--- config.mk ---
export PLATFORM = asap7
export DESIGN_NAME = vector_mem_sequencer_flat
export DESIGN_NICKNAME = d
export VERILOG_FILES = /design/src/rtl/vector_pkg.sv /design/src/rtl/vector_mem_sequencer_if.sv /design/src/rtl/vmem_addr_gen.sv /design/src/rtl/vector_mem_sequencer.sv /design/src/flat_wrapper.sv
export SDC_FILE = /design/constraint.sdc
export NUM_CORES = 1
export LEC_CHECK = 0
export ABC_AREA = 0
export BUFFER_PORTS_ARGS = -buffer_cell BUFx2_ASAP7_75t_R
export CAP_MARGIN = 5
export CELL_PAD_IN_SITES_DETAIL_PLACEMENT = 1
export CELL_PAD_IN_SITES_GLOBAL_PLACEMENT = 1
export CORE_ASPECT_RATIO = 1.5
export CORE_MARGIN = 1.2
export CORE_UTILIZATION = 26
export CORNER = WC
export CTS_CLUSTER_DIAMETER = 50
export DETAILED_ROUTE_END_ITERATION = 8
export GPL_TIMING_DRIVEN = 0
export HOLD_SLACK_MARGIN = 8.0
export MAX_ROUTING_LAYER = M5
export PLACE_DENSITY_LB_ADDON = 0.25
export SKIP_LAST_GASP = 1
export SLEW_MARGIN = 20
export SYNTH_ARGS = -nofsm -noshare
export SYNTH_HDL_FRONTEND = slang
export SYNTH_SLANG_ARGS = --single-unit
export TNS_END_PERCENT = 20
--- constraint.sdc ---
# times in ps, capacitances in fF
create_clock -name clk -period 701 [get_ports clk]
set_input_delay 35.05 -clock clk [delete_from_list [all_inputs] [get_ports clk]]
set_output_delay 35.05 -clock clk [all_outputs]
set_load 10 [all_outputs]
--- src/rtl/vector_pkg.sv ---
// Shared types and constants for the vector memory sequencer.
// The stride port is only present when VMEM_STRIDE_EN is defined.
package vector_pkg;

    localparam int unsigned ELEM_W      = 32;
    localparam logic [31:0] UNIT_STRIDE = 32'd4;

    typedef enum logic [1:0] {
        IDLE = 2'd0,
        REQ  = 2'd1,
        DONE = 2'd2
    } vmem_state_t;

endpackage

--- src/rtl/vector_mem_sequencer_if.sv ---
// Element-level memory bus between the vector sequencer (master) and memory (slave).
interface vector_mem_sequencer_if;
    import vector_pkg::*;

    logic              mem_req;
    logic              mem_we;
    logic [31:0]       mem_addr;
    logic [ELEM_W-1:0] mem_wdata;
    logic              mem_ack;
    logic [ELEM_W-1:0] mem_rdata;

    modport master (
        output mem_req, mem_we, mem_addr, mem_wdata,
        input  mem_ack, mem_rdata
    );

    modport slave (
        input  mem_req, mem_we, mem_addr, mem_wdata,
        output mem_ack, mem_rdata
    );

endinterface

--- src/rtl/vmem_addr_gen.sv ---
// Element address register: loads base on start, then steps to base + (idx+1)*stride
// as each element completes. Arithmetic wraps modulo 2^32.
module vmem_addr_gen #(
    parameter int unsigned IDX_W = 2
) (
    input  logic             clk,
    input  logic             rst_n,
    input  logic [31:0]      base,
    input  logic [31:0]      stride,
    input  logic [IDX_W-1:0] idx,
    input  logic             load,
    input  logic             increment,
    output logic [31:0]      addr
);

    logic [31:0] base_q;
    logic [31:0] stride_q;
    logic [31:0] addr_q;
    logic [31:0] addr_d;

    always_comb begin
        addr_d = addr_q;
        if (load) begin
            addr_d = base;
        end else if (increment) begin
            addr_d = base_q + (32'(idx) + 32'd1) * stride_q;
        end
    end

    always_ff @(posedge clk or negedge rst_n) begin
        if (!rst_n) begin
            base_q   <= '0;
            stride_q <= '0;
            addr_q   <= '0;
        end else begin
            if (load) begin
                base_q   <= base;
                stride_q <= stride;
            end
            addr_q <= addr_d;
        end
    end

    assign addr = addr_q;

endmodule

--- src/rtl/vector_mem_sequencer.sv ---
// Sequences a vector load/store as N single-element memory requests, stalling the front end.
// Define VMEM_STRIDE_EN to add the stride port; otherwise elements are unit-stride words.
module vector_mem_sequencer
    import vector_pkg::*;
#(
    parameter int unsigned N = 4
) (
    input  logic                  clk,
    input  logic                  rst_n,
    input  logic                  start,
    input  logic                  is_store,
    input  logic [31:0]           base_addr,
`ifdef VMEM_STRIDE_EN
    input  logic [31:0]           stride,
`endif
    input  logic [N*ELEM_W-1:0]   store_data,
    vector_mem_sequencer_if.master mem,
    output logic                  stall,
    output logic [N*ELEM_W-1:0]   load_data,
    output logic                  load_valid,
    output logic                  busy
);

    localparam int unsigned     IDX_W = (N > 1) ? $clog2(N) : 1;
    localparam logic [IDX_W-1:0] LAST = IDX_W'(N - 1);

    vmem_state_t        state_q, state_d;
    logic [IDX_W-1:0]   idx_q, idx_d;
    logic               is_store_q;
    logic [N*ELEM_W-1:0] sdata_q;
    logic [N*ELEM_W-1:0] ldata_q;
    logic [31:0]        stride_w;
    logic [31:0]        addr_w;
    logic               start_op;
    logic               elem_done;

`ifdef VMEM_STRIDE_EN
    assign stride_w = stride;
`else
    assign stride_w = UNIT_STRIDE;
`endif

    assign start_op  = (state_q == IDLE) && start;
    assign elem_done = (state_q == REQ) && mem.mem_ack;

    always_comb begin
        state_d = state_q;
        idx_d   = idx_q;
        case (state_q)
            IDLE: begin
                if (start) begin
                    state_d = REQ;
                    idx_d   = '0;
                end
            end
            REQ: begin
                if (mem.mem_ack) begin
                    if (idx_q == LAST) begin
                        state_d = DONE;
                    end else begin
                        idx_d = idx_q + IDX_W'(1);
                    end
                end
            end
            DONE:    state_d = IDLE;
            default: state_d = IDLE;
        endcase
    end

    always_ff @(posedge clk or negedge rst_n) begin
        if (!rst_n) begin
            state_q    <= IDLE;
            idx_q      <= '0;
            is_store_q <= 1'b0;
            sdata_q    <= '0;
            ldata_q    <= '0;
        end else begin
            state_q <= state_d;
            idx_q   <= idx_d;
            if (start_op) begin
                is_store_q <= is_store;
                sdata_q    <= store_data;
            end
            if (elem_done && !is_store_q) begin
                ldata_q[idx_q*ELEM_W +: ELEM_W] <= mem.mem_rdata;
            end
        end
    end

    // Address is registered so it is stable for the whole request, however long ack takes.
    vmem_addr_gen #(
        .IDX_W (IDX_W)
    ) u_addr_gen (
        .clk       (clk),
        .rst_n     (rst_n),
        .base      (base_addr),
        .stride    (stride_w),
        .idx       (idx_q),
        .load      (start_op),
        .increment (elem_done && (idx_q != LAST)),
        .addr      (addr_w)
    );

    assign mem.mem_req   = (state_q == REQ);
    assign mem.mem_we    = is_store_q;
    assign mem.mem_addr  = addr_w;
    assign mem.mem_wdata = sdata_q[idx_q*ELEM_W +: ELEM_W];

    assign stall      = (state_q == REQ) || start_op;
    assign busy       = (state_q != IDLE);
    assign load_valid = (state_q == DONE) && !is_store_q;
    assign load_data  = ldata_q;

endmodule

--- src/flat_wrapper.sv ---
// flat-port wrapper written by rule: the top's interface ports become plain ports
module vector_mem_sequencer_flat import vector_pkg::*;
#(
    parameter int unsigned N = 4
)
  (clk, rst_n, start, is_store, base_addr, store_data, stall, load_data, load_valid, busy, mem_mem_req, mem_mem_we, mem_mem_addr, mem_mem_wdata, mem_mem_ack, mem_mem_rdata);
  vector_mem_sequencer_if mem_i ();
  input  logic clk;
  input  logic rst_n;
  input  logic start;
  input  logic is_store;
  input  logic [31:0] base_addr;
  input  logic [N*ELEM_W-1:0] store_data;
  output logic stall;
  output logic [N*ELEM_W-1:0] load_data;
  output logic load_valid;
  output logic busy;
  output wire logic [$bits(mem_i.mem_req)-1:0] mem_mem_req;
  output wire logic [$bits(mem_i.mem_we)-1:0] mem_mem_we;
  output wire logic [$bits(mem_i.mem_addr)-1:0] mem_mem_addr;
  output wire logic [$bits(mem_i.mem_wdata)-1:0] mem_mem_wdata;
  input wire logic [$bits(mem_i.mem_ack)-1:0] mem_mem_ack;
  input wire logic [$bits(mem_i.mem_rdata)-1:0] mem_mem_rdata;
  assign mem_mem_req = mem_i.mem_req;
  assign mem_mem_we = mem_i.mem_we;
  assign mem_mem_addr = mem_i.mem_addr;
  assign mem_mem_wdata = mem_i.mem_wdata;
  assign mem_i.mem_ack = mem_mem_ack;
  assign mem_i.mem_rdata = mem_mem_rdata;
  vector_mem_sequencer #(.N(N)) u_core (.clk(clk), .rst_n(rst_n), .start(start), .is_store(is_store), .base_addr(base_addr), .store_data(store_data), .mem(mem_i), .stall(stall), .load_data(load_data), .load_valid(load_valid), .busy(busy));
endmodule
==> results of run 1 <==
[synthesized netlist by cell type]
library cell  instances
AND3x2                2
MAJx2                 1
TIEHIx1               1
NAND2x1              43
NOR3x1                4
XOR2x2               10
FAx1                  1
BUFx2               100
OR3x1                16
OR2x4                 2
OA211x2              37
BUFx6f                1
OAI21x1              12
AND2x2               74
AND4x1                9
OR5x1                 7
OA21x2                7
INVx1               240
AND3x1               16
AND5x1                1
DFFASRHQNx1         326
BUFx3                 2
NOR2x1              252
AOI22x1               3
OR2x2                12
AOI21x1               7
OR4x2                 5
OR4x1                10
AOI211x1              1
AO21x1              368
NAND3x1               2
OA22x2                9
AO31x2                1
AO22x1               12
OAI22x1               3
XNOR2x2               7
[report_power, final]
part / switching [uW] / total, uW / internal, uW
combinational: 1150 / 1840 / 694
sequential: 152 / 902 / 749
clock: 171 / 334 / 163
[kinds of logic after synthesis]
kind of cell	Yosys count	share of synthesized area (%)
AOI/OAI and AO/OA	460	19.0
xor gates and xnor gates	17	1.19
adders and majority gates	2	0.146
buffers and inverters	343	7.89
DFF	326	53.9
other	1	0.0191
and+or+nand+nor	455	17.9
[flip-flops by register name, summed over array words and instances (netlist names)]
name                        count
u_core.sdata_q                128
u_core.u_addr_gen.stride_q      1
u_core.u_addr_gen.addr         32
u_core.load_data              128
u_core.mem.mem_we               1
u_core.idx_q                    2
u_core.state_q                  2
u_core.u_addr_gen.base_q       32
[final cells by class]
class | instances | share of cell area, %
buffer | 103 | 2.24
clock buffer | 22 | 1.90
clock inverter | 14 | 0.526
inverter | 240 | 3.08
multi-input combinational | 934 | 25.7
sequential | 326 | 36.2
tap | 268 | 2.29
tie | 326 | 4.18
timing repair buffer | 1085 | 23.9
[stage by stage]
step | setup slack [ps] | total power, uW | instance area [sq um]
finish | 41.4 | 3080 | 341
global route | 15.9 | 3180 | 341
CTS | 14.2 | 3070 | 329
detailed placement | 21.5 | 2600 | 283
global placement | -443 | 2590 | 280
floorplan | 95.1 | 2220 | 244
[per-layer routing]
metal / routed length [um] / track usage, % / up-vias / part of all wire, %
M7: 0 / - / - / 0
M6: 0 / - / 0 / 0
M5: 263 / 2.02 / 0 / 3.1
M4: 660 / 1.86 / 191 / 7.9
M3: 4350 / 20.4 / 1123 / 52
M2: 3090 / 20.1 / 11700 / 37
M1: - / - / 7656 / -
[worst paths after layout]
path                                               to  cells after the start
max                         u_core.u_addr_gen.addr[8]                     10
min                                u_core.sdata_q[41]                      5
max reg2reg                 u_core.u_addr_gen.addr[8]                     10
min reg2reg                u_core.u_addr_gen.addr[31]                      1
max in group asynchronous   u_core.u_addr_gen.addr[6]                      9
min in group asynchronous        u_core.load_data[25]                      6
[worst max-delay path: stages, from the launching register on]
cell and delay, ps:
DFFASRHQNx1 90, BUFx2 59, BUFx3 66, XNOR2x2 65, OR2x2 39, FAx1 49, INVx1 31, MAJx2 68
OR4x2 77, XOR2x2 52, AO21x1 27
[repair_timing]
| action | CTS | global route |
|---|---|---|
| hold buffers | 527 | 159 |
| endpoints found under the setup margin | 0 | 1 |
| endpoints found under the hold margin | 406 | 103 |
==> qor.yml, run 1 <==
outcome:
  outcome: "completed"
power_and_ir_drop:
  ir_drop_mv: 2.36
  powerDensity_nw_per_um2: 9030
  total_leakage_power_uw: 3.33
floorplan:
  initial_core_util_pct: 26.2
  die_h_um: 38.8
  die_x_um: 26.7
  core_sq_um: 875
  io_pins: 394
  rows: 134
  die-area_sq_um: 1030
place:
  io_buffers: 393
  hpwlAfterDp_mm: 6.09
  place.gp.congestion: 0.638
  dpl.cell_count: 2596
synth:
  yosysWarnings: 1
  syn_inst: 1604
  avgSynthCellArea_sq_um: 0.143
  synthTopCellsByArea: "DFFASRHQNx1, AO21x1, NOR2x1"
  synth_seq_cells: 326
  netlist_area_sq_um: 229
  seq_area_frac_synth_pct: 53.9
  synth_area_leader_cell: "DFFASRHQNx1"
  synth.distinct_cells: 36
  synth_top_cell_area_share_pct: 53.9
timing:
  finalSetupViolCount: 0
  worst_hold_slack_ps: 13.3
  rsz0062_at_grt: "false"
  min_period_ps: 660
  fin_skew_ps: 13.5
  maxSlewViolCount: 0
  fmax_mhz: 1520
  fin_setup_tns_ps: 0
  hold_violations: 0
  relSlewSlack_pct: 58.4
  worst_pin_slew_ps: 133
  fin_crit_sh_pct: 94.1
route:
  vias_per_cell: 6.22
  drt_first_pass_iters: 4
  ant_nets: 0
  drt-total-wl_mm: 8.37
  drc_errors: 0
  via_count: 20600
  detail_route.wl_per_cell_um: 2.52
  drt_iter0_markers: 320
cts:
  ctsHtreeMaxLevel: 1
  postCtsSetupRepairBufs: 0
  cts_buffers: 21
  clkSinkCount: 326
  path_clk_slew_ps: 25
  cts_max_path_buffers: 3
  clock_latency_ps: 134
  clockRootBuffer: "BUFx8"
  cts_tree: "built"
finish:
  final_core_util_pct: 39.0
  areaGrowthSynthToFinish_pct: 48.7
  nNetsFinal: 3235
  final_cell_mix: "BUFx2, AO21x1, DFFASRHQNx1, TIEHIx1, NOR2x1"
  drive_above_1_share_pct: 45.6
  n_antenna_cell: 0
  area.sequential_sq_um: 124
  nFillCells: 5704
  multi_input_comb_area_sq_um: 87.7
  mostFrequentLayoutCell: "BUFx2"
  final_cells: 3318
worst_setup_path:
  critPathKind: "reg2reg"
  path_max_fanout: 10
  critPathCaptureType: "flip-flop"
  cp.arrival_ps: 761
  rrSetupSlack_ps: 41
  crit_start: "u_core.idx_q[0]"
  r2r-start: "u_core.idx_q[0]"
  crit_required_ps: 802
  start_kind: "flip-flop"
hold_path:
  min-delay-start: "store_data[41]"
  hp-class: "in2reg"
run:
  maxCapViolCount: 0
grt:
  track_usage_pct: 12.0
  grt_max_degree: 55
  grt_pass1_vias: 19500
  grt_pass1_wl_mm: 11.9
  grt-ovfl-total: 0
Power figures use the tool's default switching activity.
==> inputs of run 2 (changes only) <==
--- a/config.mk
+++ b/config.mk
@@ -20,6 +20,7 @@
 export HOLD_SLACK_MARGIN = 8.0
 export MAX_ROUTING_LAYER = M5
 export PLACE_DENSITY_LB_ADDON = 0.25
+export REMOVE_ABC_BUFFERS = 1
 export SKIP_LAST_GASP = 1
 export SLEW_MARGIN = 20
 export SYNTH_ARGS = -nofsm -noshare
==> run 2 against run 1 <==
  * Via count fell by 1.0%
  * Total power up 1.5%
  * Fmax fell by 4.1%
  * Combinational power up 2%
  * Critical path type unchanged
  * Critical endpoint is now u_core.sdata_q[31]
==> qor.yml, run 2 (synthesized netlist as in run 1, its figures left out) <==
outcome:
  outcome: "completed"  # unchanged
finish:
  final_cell_mix: "BUFx2, AO21x1, DFFASRHQNx1, TIEHIx1, NOR2x1"  # unchanged
  n_antenna_cell: 0  # unchanged
  mostFrequentLayoutCell: "BUFx2"  # unchanged
  areaGrowthSynthToFinish_pct: 52.4  # was 48.7%
  final_cells: 3342  # was 3,318
  drive_above_1_share_pct: 46.2  # was 45.6%
  nNetsFinal: 3259  # was 3,235
  final_area_sq_um: 350  # was 341 sq um
timing:
  finalSetupViolCount: 0  # unchanged
  min_period_ps: 688  # was 660 ps
  maxSlewViolCount: 0  # unchanged
  fin_setup_tns_ps: 0  # unchanged
  fin_crit_sh_pct: 98.1  # was 94.1%
  setup_slack_ps: 13.4  # was 41.4 ps
  relSlewSlack_pct: 32.7  # was 58.4%
  hold_violations: 0  # unchanged
  worst_pin_slew_ps: 215  # was 133 ps
  rsz0062_at_grt: "true"  # was false
  fin_skew_ps: 14.1  # was 13.5 ps
  worst_hold_slack_ps: 15.1  # was 13.3 ps
  fmax_mhz: 1450  # was 1520 MHz
route:
  via_count: 20400  # was 20,600
  wl_m2_mm: 2.99  # was 3.09 mm
  drc_errors: 0  # unchanged
  wl_m3_mm: 3.73  # was 4.35 mm
  detail_route.wl_per_cell_um: 2.28  # was 2.52 um
  vias_per_cell: 6.12  # was 6.22
  topRoutingLayerUsed: "M5"  # unchanged
  drt_iter0_markers: 395  # was 320
  m4_length_um: 777  # was 660 um
  drt_first_pass_iters: 4  # unchanged
  drt-total-wl_mm: 7.63  # was 8.37 mm
  ant_nets: 0  # unchanged
power_and_ir_drop:
  total_leakage_power_uw: 3.63  # was 3.33 uW
  ir_drop_mv: 2.36  # about the same
  powerDensity_nw_per_um2: 8930  # was 9030 nW/um^2
place:
  io_buffers: 393  # unchanged
  place.gp.congestion: 0.588  # was 0.638
  hpwlAfterDp_mm: 5.30  # was 6.09 mm
  pre_cts_ws_ps: -269  # was 21.5 ps
  dpl.cell_count: 2613  # was 2,596
  placed_cell_area_sq_um: 290  # was 283 sq um
hold_path:
  hp-class: "in2reg"  # unchanged
  hold_depth: 5  # unchanged
cts:
  cts_tree: "built"  # unchanged
  clkSinkCount: 326  # unchanged
  cts_buffers: 20  # was 21
  cts_max_path_buffers: 3  # unchanged
  clockRootBuffer: "BUFx8"  # unchanged
  path_clk_slew_ps: 24  # was 25 ps
  ctsHtreeMaxLevel: 1  # unchanged
  clock_latency_ps: 134  # about the same
run:
  maxCapViolCount: 0  # unchanged
floorplan:
  die_x_um: 26.7  # unchanged
  die-area_sq_um: 1030  # unchanged
  io_pins: 394  # unchanged
  die_h_um: 38.8  # unchanged
  rows: 134  # unchanged
  core_sq_um: 875  # unchanged
  initial_core_util_pct: 26.2  # unchanged
worst_setup_path:
  crit_required_ps: 821  # was 802 ps
  critPathKind: "reg2reg"  # unchanged
  critPathCaptureType: "flip-flop"  # unchanged
  reg2reg_depth: 15  # was 10
  start_kind: "flip-flop"  # unchanged
  cp.arrival_ps: 807  # was 761 ps
  path_max_fanout: 20  # was 10
grt:
  grt_pass1_wl_mm: 11.0  # was 11.9 mm
  track_usage_pct: 10.7  # was 12.0%
  grt-ovfl-total: 0  # unchanged
  grt_max_degree: 52  # was 55
  grt_pass1_vias: 19400  # was 19,500
[run 2: changes by cell type in the layout (fill, tap and decap cells not counted), sizes merged]
| cell | change |
|---|---|
| INV | -3 |
| BUF | +27 |
[run 2: final timing paths]
kind	from	endpoint	slack, ps
worst max register to register	u_core.state_q[1]	u_core.sdata_q[31]	13
worst max-delay path	u_core.state_q[1]	u_core.sdata_q[31]	13
worst min register to register	u_core.u_addr_gen.addr[31]	u_core.u_addr_gen.addr[31]	83
max in group asynchronous	rst_n	u_core.load_data[12]	367
worst min-delay path	store_data[85]	u_core.sdata_q[85]	15
min in group asynchronous	rst_n	u_core.sdata_q[78]	29
[run 2: cell type report]
cell class / count / area, sq um
Clock inverter: 11 / 1.44
Tie cell: 326 / 14.3
Fill cell: 5583 / 526
Clock buffer: 24 / 6.91
Inverter: 240 / 10.5
Multi-Input combinational cell: 934 / 87.8
Timing Repair Buffer: 1213 / 97.3
Sequential cell: 326 / 124
Tap cell: 268 / 7.81
[run 2: worst max-delay path, stage by stage, from the launching register on]
cell         delay (ps)
DFFASRHQNx1          98
AND3x4               54
BUFx4f               37
BUFx6f               36
BUFx4f               38
BUFx4f               40
BUFx6f               43
BUFx12f              41
BUFx6f               33
BUFx6f               31
BUFx4f               36
BUFx4f               38
BUFx6f               34
BUFx6f               33
AND2x2               31
AO21x1               33
[run 2: repair_timing]
action,in CTS,in global routing
endpoints found under the setup margin,98,34
gates cloned,1,0
setup buffers,7,1
hold buffers,531,162
pin swaps,1,1
hold endpoints to repair,456,105
[run 2: per-layer routing]
metal | track usage [%] | up-vias
M7 | - | -
M1 | - | 7704
M6 | - | 0
M4 | 3.02 | 124
M2 | 19.2 | 11500
M3 | 16.8 | 1130
M5 | 1.14 | 0
[run 2: per-stage QoR]
| stage | total power (uW) | utilization (%) |
|---|---|---|
| after floorplan | 2280 | - |
| after global placement | 2550 | 31.1 |
| after detailed placement | 2640 | 33.2 |
| after CTS | 3120 | 38.6 |
| after global routing | 3240 | 40.0 |
| final | 3120 | 40.0 |
[run 2: where the power goes]
part	switching, uW	internal (uW)	total, uW	leakage (uW)
registers	154	749	904	0.771
clock network	166	171	337	0.168
logic	1140	744	1880	2.69
total	1460	1660	3120	3.63
==> inputs of run 3 (changes only) <==
--- a/config.mk
+++ b/config.mk
@@ -11,7 +11,7 @@
 export CELL_PAD_IN_SITES_DETAIL_PLACEMENT = 1
 export CELL_PAD_IN_SITES_GLOBAL_PLACEMENT = 1
 export CORE_ASPECT_RATIO = 1.5
-export CORE_MARGIN = 1.2
+export CORE_MARGIN = 0.75
 export CORE_UTILIZATION = 26
 export CORNER = WC
 export CTS_CLUSTER_DIAMETER = 50
@@ -19,7 +19,7 @@
 export GPL_TIMING_DRIVEN = 0
 export HOLD_SLACK_MARGIN = 8.0
 export MAX_ROUTING_LAYER = M5
-export PLACE_DENSITY_LB_ADDON = 0.25
+export PLACE_DENSITY_LB_ADDON = 0.1
 export REMOVE_ABC_BUFFERS = 1
 export SKIP_LAST_GASP = 1
 export SLEW_MARGIN = 20
==> run 3 against run 2 <==
  * Critical path depth down 4
  * First-iteration DRC count down 22%
  * Sequential share of layout area about the same
  * Hold slack worse by 0.70 ps
  * Setup slack better by 14 ps
  * Via count down 3.7%
  * Core utilization down 0.12 points
==> qor.yml, run 3 (synthesized netlist as in run 1, its figures left out) <==
power_and_ir_drop:
  p_sw_share_pct: 46.0  # was 46.6%
  total_leakage_power_uw: 3.64  # was 3.63 uW
  clkPwrFrac_pct: 11.4  # was 10.8%
  power.switching_uw: 1430  # was 1460 uW
  combPwrFrac_pct: 59.7  # was 60.3%
  p_seq_share_pct: 28.9  # about the same
  p_int_uw: 1680  # was 1660 uW
  powerDensity_nw_per_um2: 8910  # was 8930 nW/um^2
  power_uw: 3110  # was 3120 uW
  ir_drop_mv: 2.16  # was 2.36 mV
worst_setup_path:
  cp.arrival_ps: 639  # was 807 ps
  cpMostUsedCell: "BUFx4f"  # was BUFx6f
  slowest_stage: "DFFASRHQNx1"  # unchanged
  critPathBufInv: 8  # was 12
  path_max_fanout: 8  # was 20
  start_kind: "flip-flop"  # unchanged
  critPathKind: "reg2out"  # was reg2reg
  critPathCaptureType: "primary output"  # was flip-flop
  cp_cell_sequence: "BUFx6f, BUFx4f, BUFx4f, BUFx6f, BUFx4f, BUFx4f, BUFx6f, NAND2x1, OA211x2, AO21x1, BUFx4f"  # was AND3x4, BUFx4f, BUFx6f, BUFx4f, BUFx4f, BUFx6f, BUFx12f, BUFx6f, BUFx6f, BUFx4f, BUFx4f, BUFx6f, BUFx6f, AND2x2, AO21x1
  cp_top_family: "buffers and inverters"  # unchanged
  slowest_delay_ps: 99  # was 98 ps
  crit_required_ps: 666  # was 821 ps
floorplan:
  die_h_um: 37.9  # was 38.8 um
  io_pins: 394  # unchanged
  die_x_um: 25.8  # was 26.7 um
  initial_core_util_pct: 26.1  # was 26.2%
  core_sq_um: 877  # was 875 sq um
  die-area_sq_um: 975  # was 1030 sq um
  rows: 134  # unchanged
route:
  drt_iter0_markers: 308  # was 395
  m4_length_um: 512  # was 777 um
  detail_route.wl_per_cell_um: 2.11  # was 2.28 um
  drt_first_pass_iters: 4  # unchanged
  via_count: 19700  # was 20,400
  wl_m2_mm: 2.93  # was 2.99 mm
  drt-total-wl_mm: 7.03  # was 7.63 mm
  wl_m3_mm: 3.40  # was 3.73 mm
  vias_per_cell: 5.91  # was 6.12
  ant_nets: 0  # unchanged
  topRoutingLayerUsed: "M5"  # unchanged
  drc_errors: 0  # unchanged
timing:
  relSlewSlack_pct: 37.1  # was 32.7%
  fmax_mhz: 1480  # was 1450 MHz
  finalSetupViolCount: 0  # unchanged
  rsz0062_at_grt: "true"  # unchanged
  fin_crit_sh_pct: 96.1  # was 98.1%
  worst_pin_slew_ps: 201  # was 215 ps
  hold_violations: 0  # unchanged
  min_period_ps: 674  # was 688 ps
  setup_slack_ps: 27.2  # was 13.4 ps
  maxSlewViolCount: 0  # unchanged
  fin_skew_ps: 14.0  # was 14.1 ps
cts:
  cts_max_path_buffers: 3  # unchanged
  clockRootBuffer: "BUFx8"  # unchanged
  cts_tree: "built"  # unchanged
  cts_buffers: 21  # was 20
  path_clk_slew_ps: 24  # about the same
  ctsHtreeMaxLevel: 1  # unchanged
  clkSinkCount: 326  # unchanged
  clock_latency_ps: 133  # was 134 ps
grt:
  grt_pass1_wl_mm: 10.6  # was 11.0 mm
  grt_max_degree: 55  # was 52
  track_usage_pct: 11.0  # was 10.7%
  grt_pass1_vias: 19300  # was 19,400
  grt-ovfl-total: 0  # unchanged
outcome:
  outcome: "completed"  # unchanged
finish:
  final_cell_mix: "BUFx2, AO21x1, DFFASRHQNx1, TIEHIx1, NOR2x1"  # unchanged
  drive_above_1_share_pct: 45.9  # was 46.2%
  mostFrequentLayoutCell: "BUFx2"  # unchanged
  areaGrowthSynthToFinish_pct: 52.3  # was 52.4%
  n_antenna_cell: 0  # unchanged
  nNetsFinal: 3245  # was 3,259
place:
  hpwlAfterDp_mm: 5.02  # was 5.30 mm
  pre_cts_ws_ps: -43.7  # was -269 ps
  io_buffers: 393  # unchanged
  place.gp.congestion: 0.573  # was 0.588
hold_path:
  hp-class: "in2reg"  # unchanged
run:
  maxCapViolCount: 0  # unchanged
## run 3: cell types whose count changed in the layout (fill, tap and decap cells not counted), sizes merged
cell / before / now
INV: 249 / 246
BUF: 1237 / 1227
## run 3: final cells by class
type	count	area, sq um
fill	5720	528
sequential	326	124
timing repair buffer	1198	96.5
multi-input combinational	934	87.8
tie	326	14.3
inverter	240	10.6
tap	268	7.81
clock buffer	29	7.77
clock inverter	8	1.21
## run 3: repair_timing
action,CTS,global route
setup buffers,6,0
setup endpoints to repair,24,9
hold buffers,530,163
hold endpoints to repair,495,106
gates cloned,0,0
## run 3: worst min-delay path, stage by stage
cell,delay (ps)
BUFx2,25
BUFx2,27
BUFx2,26
INVx1,15
AOI22x1,14
AND3x1,24
## run 3: routing by layer
metal | vias to the layer above | GRT usage (%)
M1 | 7677 | -
M2 | 11000 | 19.5
M3 | 820 | 17.3
M4 | 157 | 2.59
M5 | 0 | 1.67
M6 | 0 | -
M7 | - | -
## run 3: worst paths after layout
check                      cells after the start                         end                       from  slack, ps
setup / recovery                              11           mem_mem_wdata[23]            u_core.idx_q[0]         27
hold / removal                                 6  u_core.u_addr_gen.addr[30]              base_addr[30]         14
setup reg to reg                              12        u_core.load_data[40]            u_core.idx_q[0]         34
hold reg to reg                                1   u_core.u_addr_gen.addr[4]  u_core.u_addr_gen.addr[4]         85
max in group asynchronous                      8          u_core.sdata_q[93]                      rst_n        438
min in group asynchronous                      6       u_core.load_data[103]                      rst_n         27
## run 3: per-stage QoR
stage	utilization, %	instance area (sq um)	hold slack (ps)	TNS [ps]	std cells
2_1_floorplan	-	236	6.80	-288199	1826
4_1_cts	38.5	337	-50.9	-24.9	3166
3_3_place_gp	31.1	272	71.4	-581911	2487
5_1_grt	39.8	349	8.07	-10.4	3329
6_report	39.8	349	14.4	0	3329
3_5_place_dp	33.0	289	49.0	-311	2596
## run 3: power by group through the flow
| stage | sequential [uW] | clock, uW | combinational, uW |
|---|---|---|---|
| after floorplan | 915 | 0 | 1360 |
| after global placement | 943 | 0 | 1600 |
| after detailed placement | 913 | 0 | 1710 |
| after CTS | 903 | 365 | 1850 |
| after global routing | 916 | 379 | 1940 |
| final | 900 | 355 | 1860 |
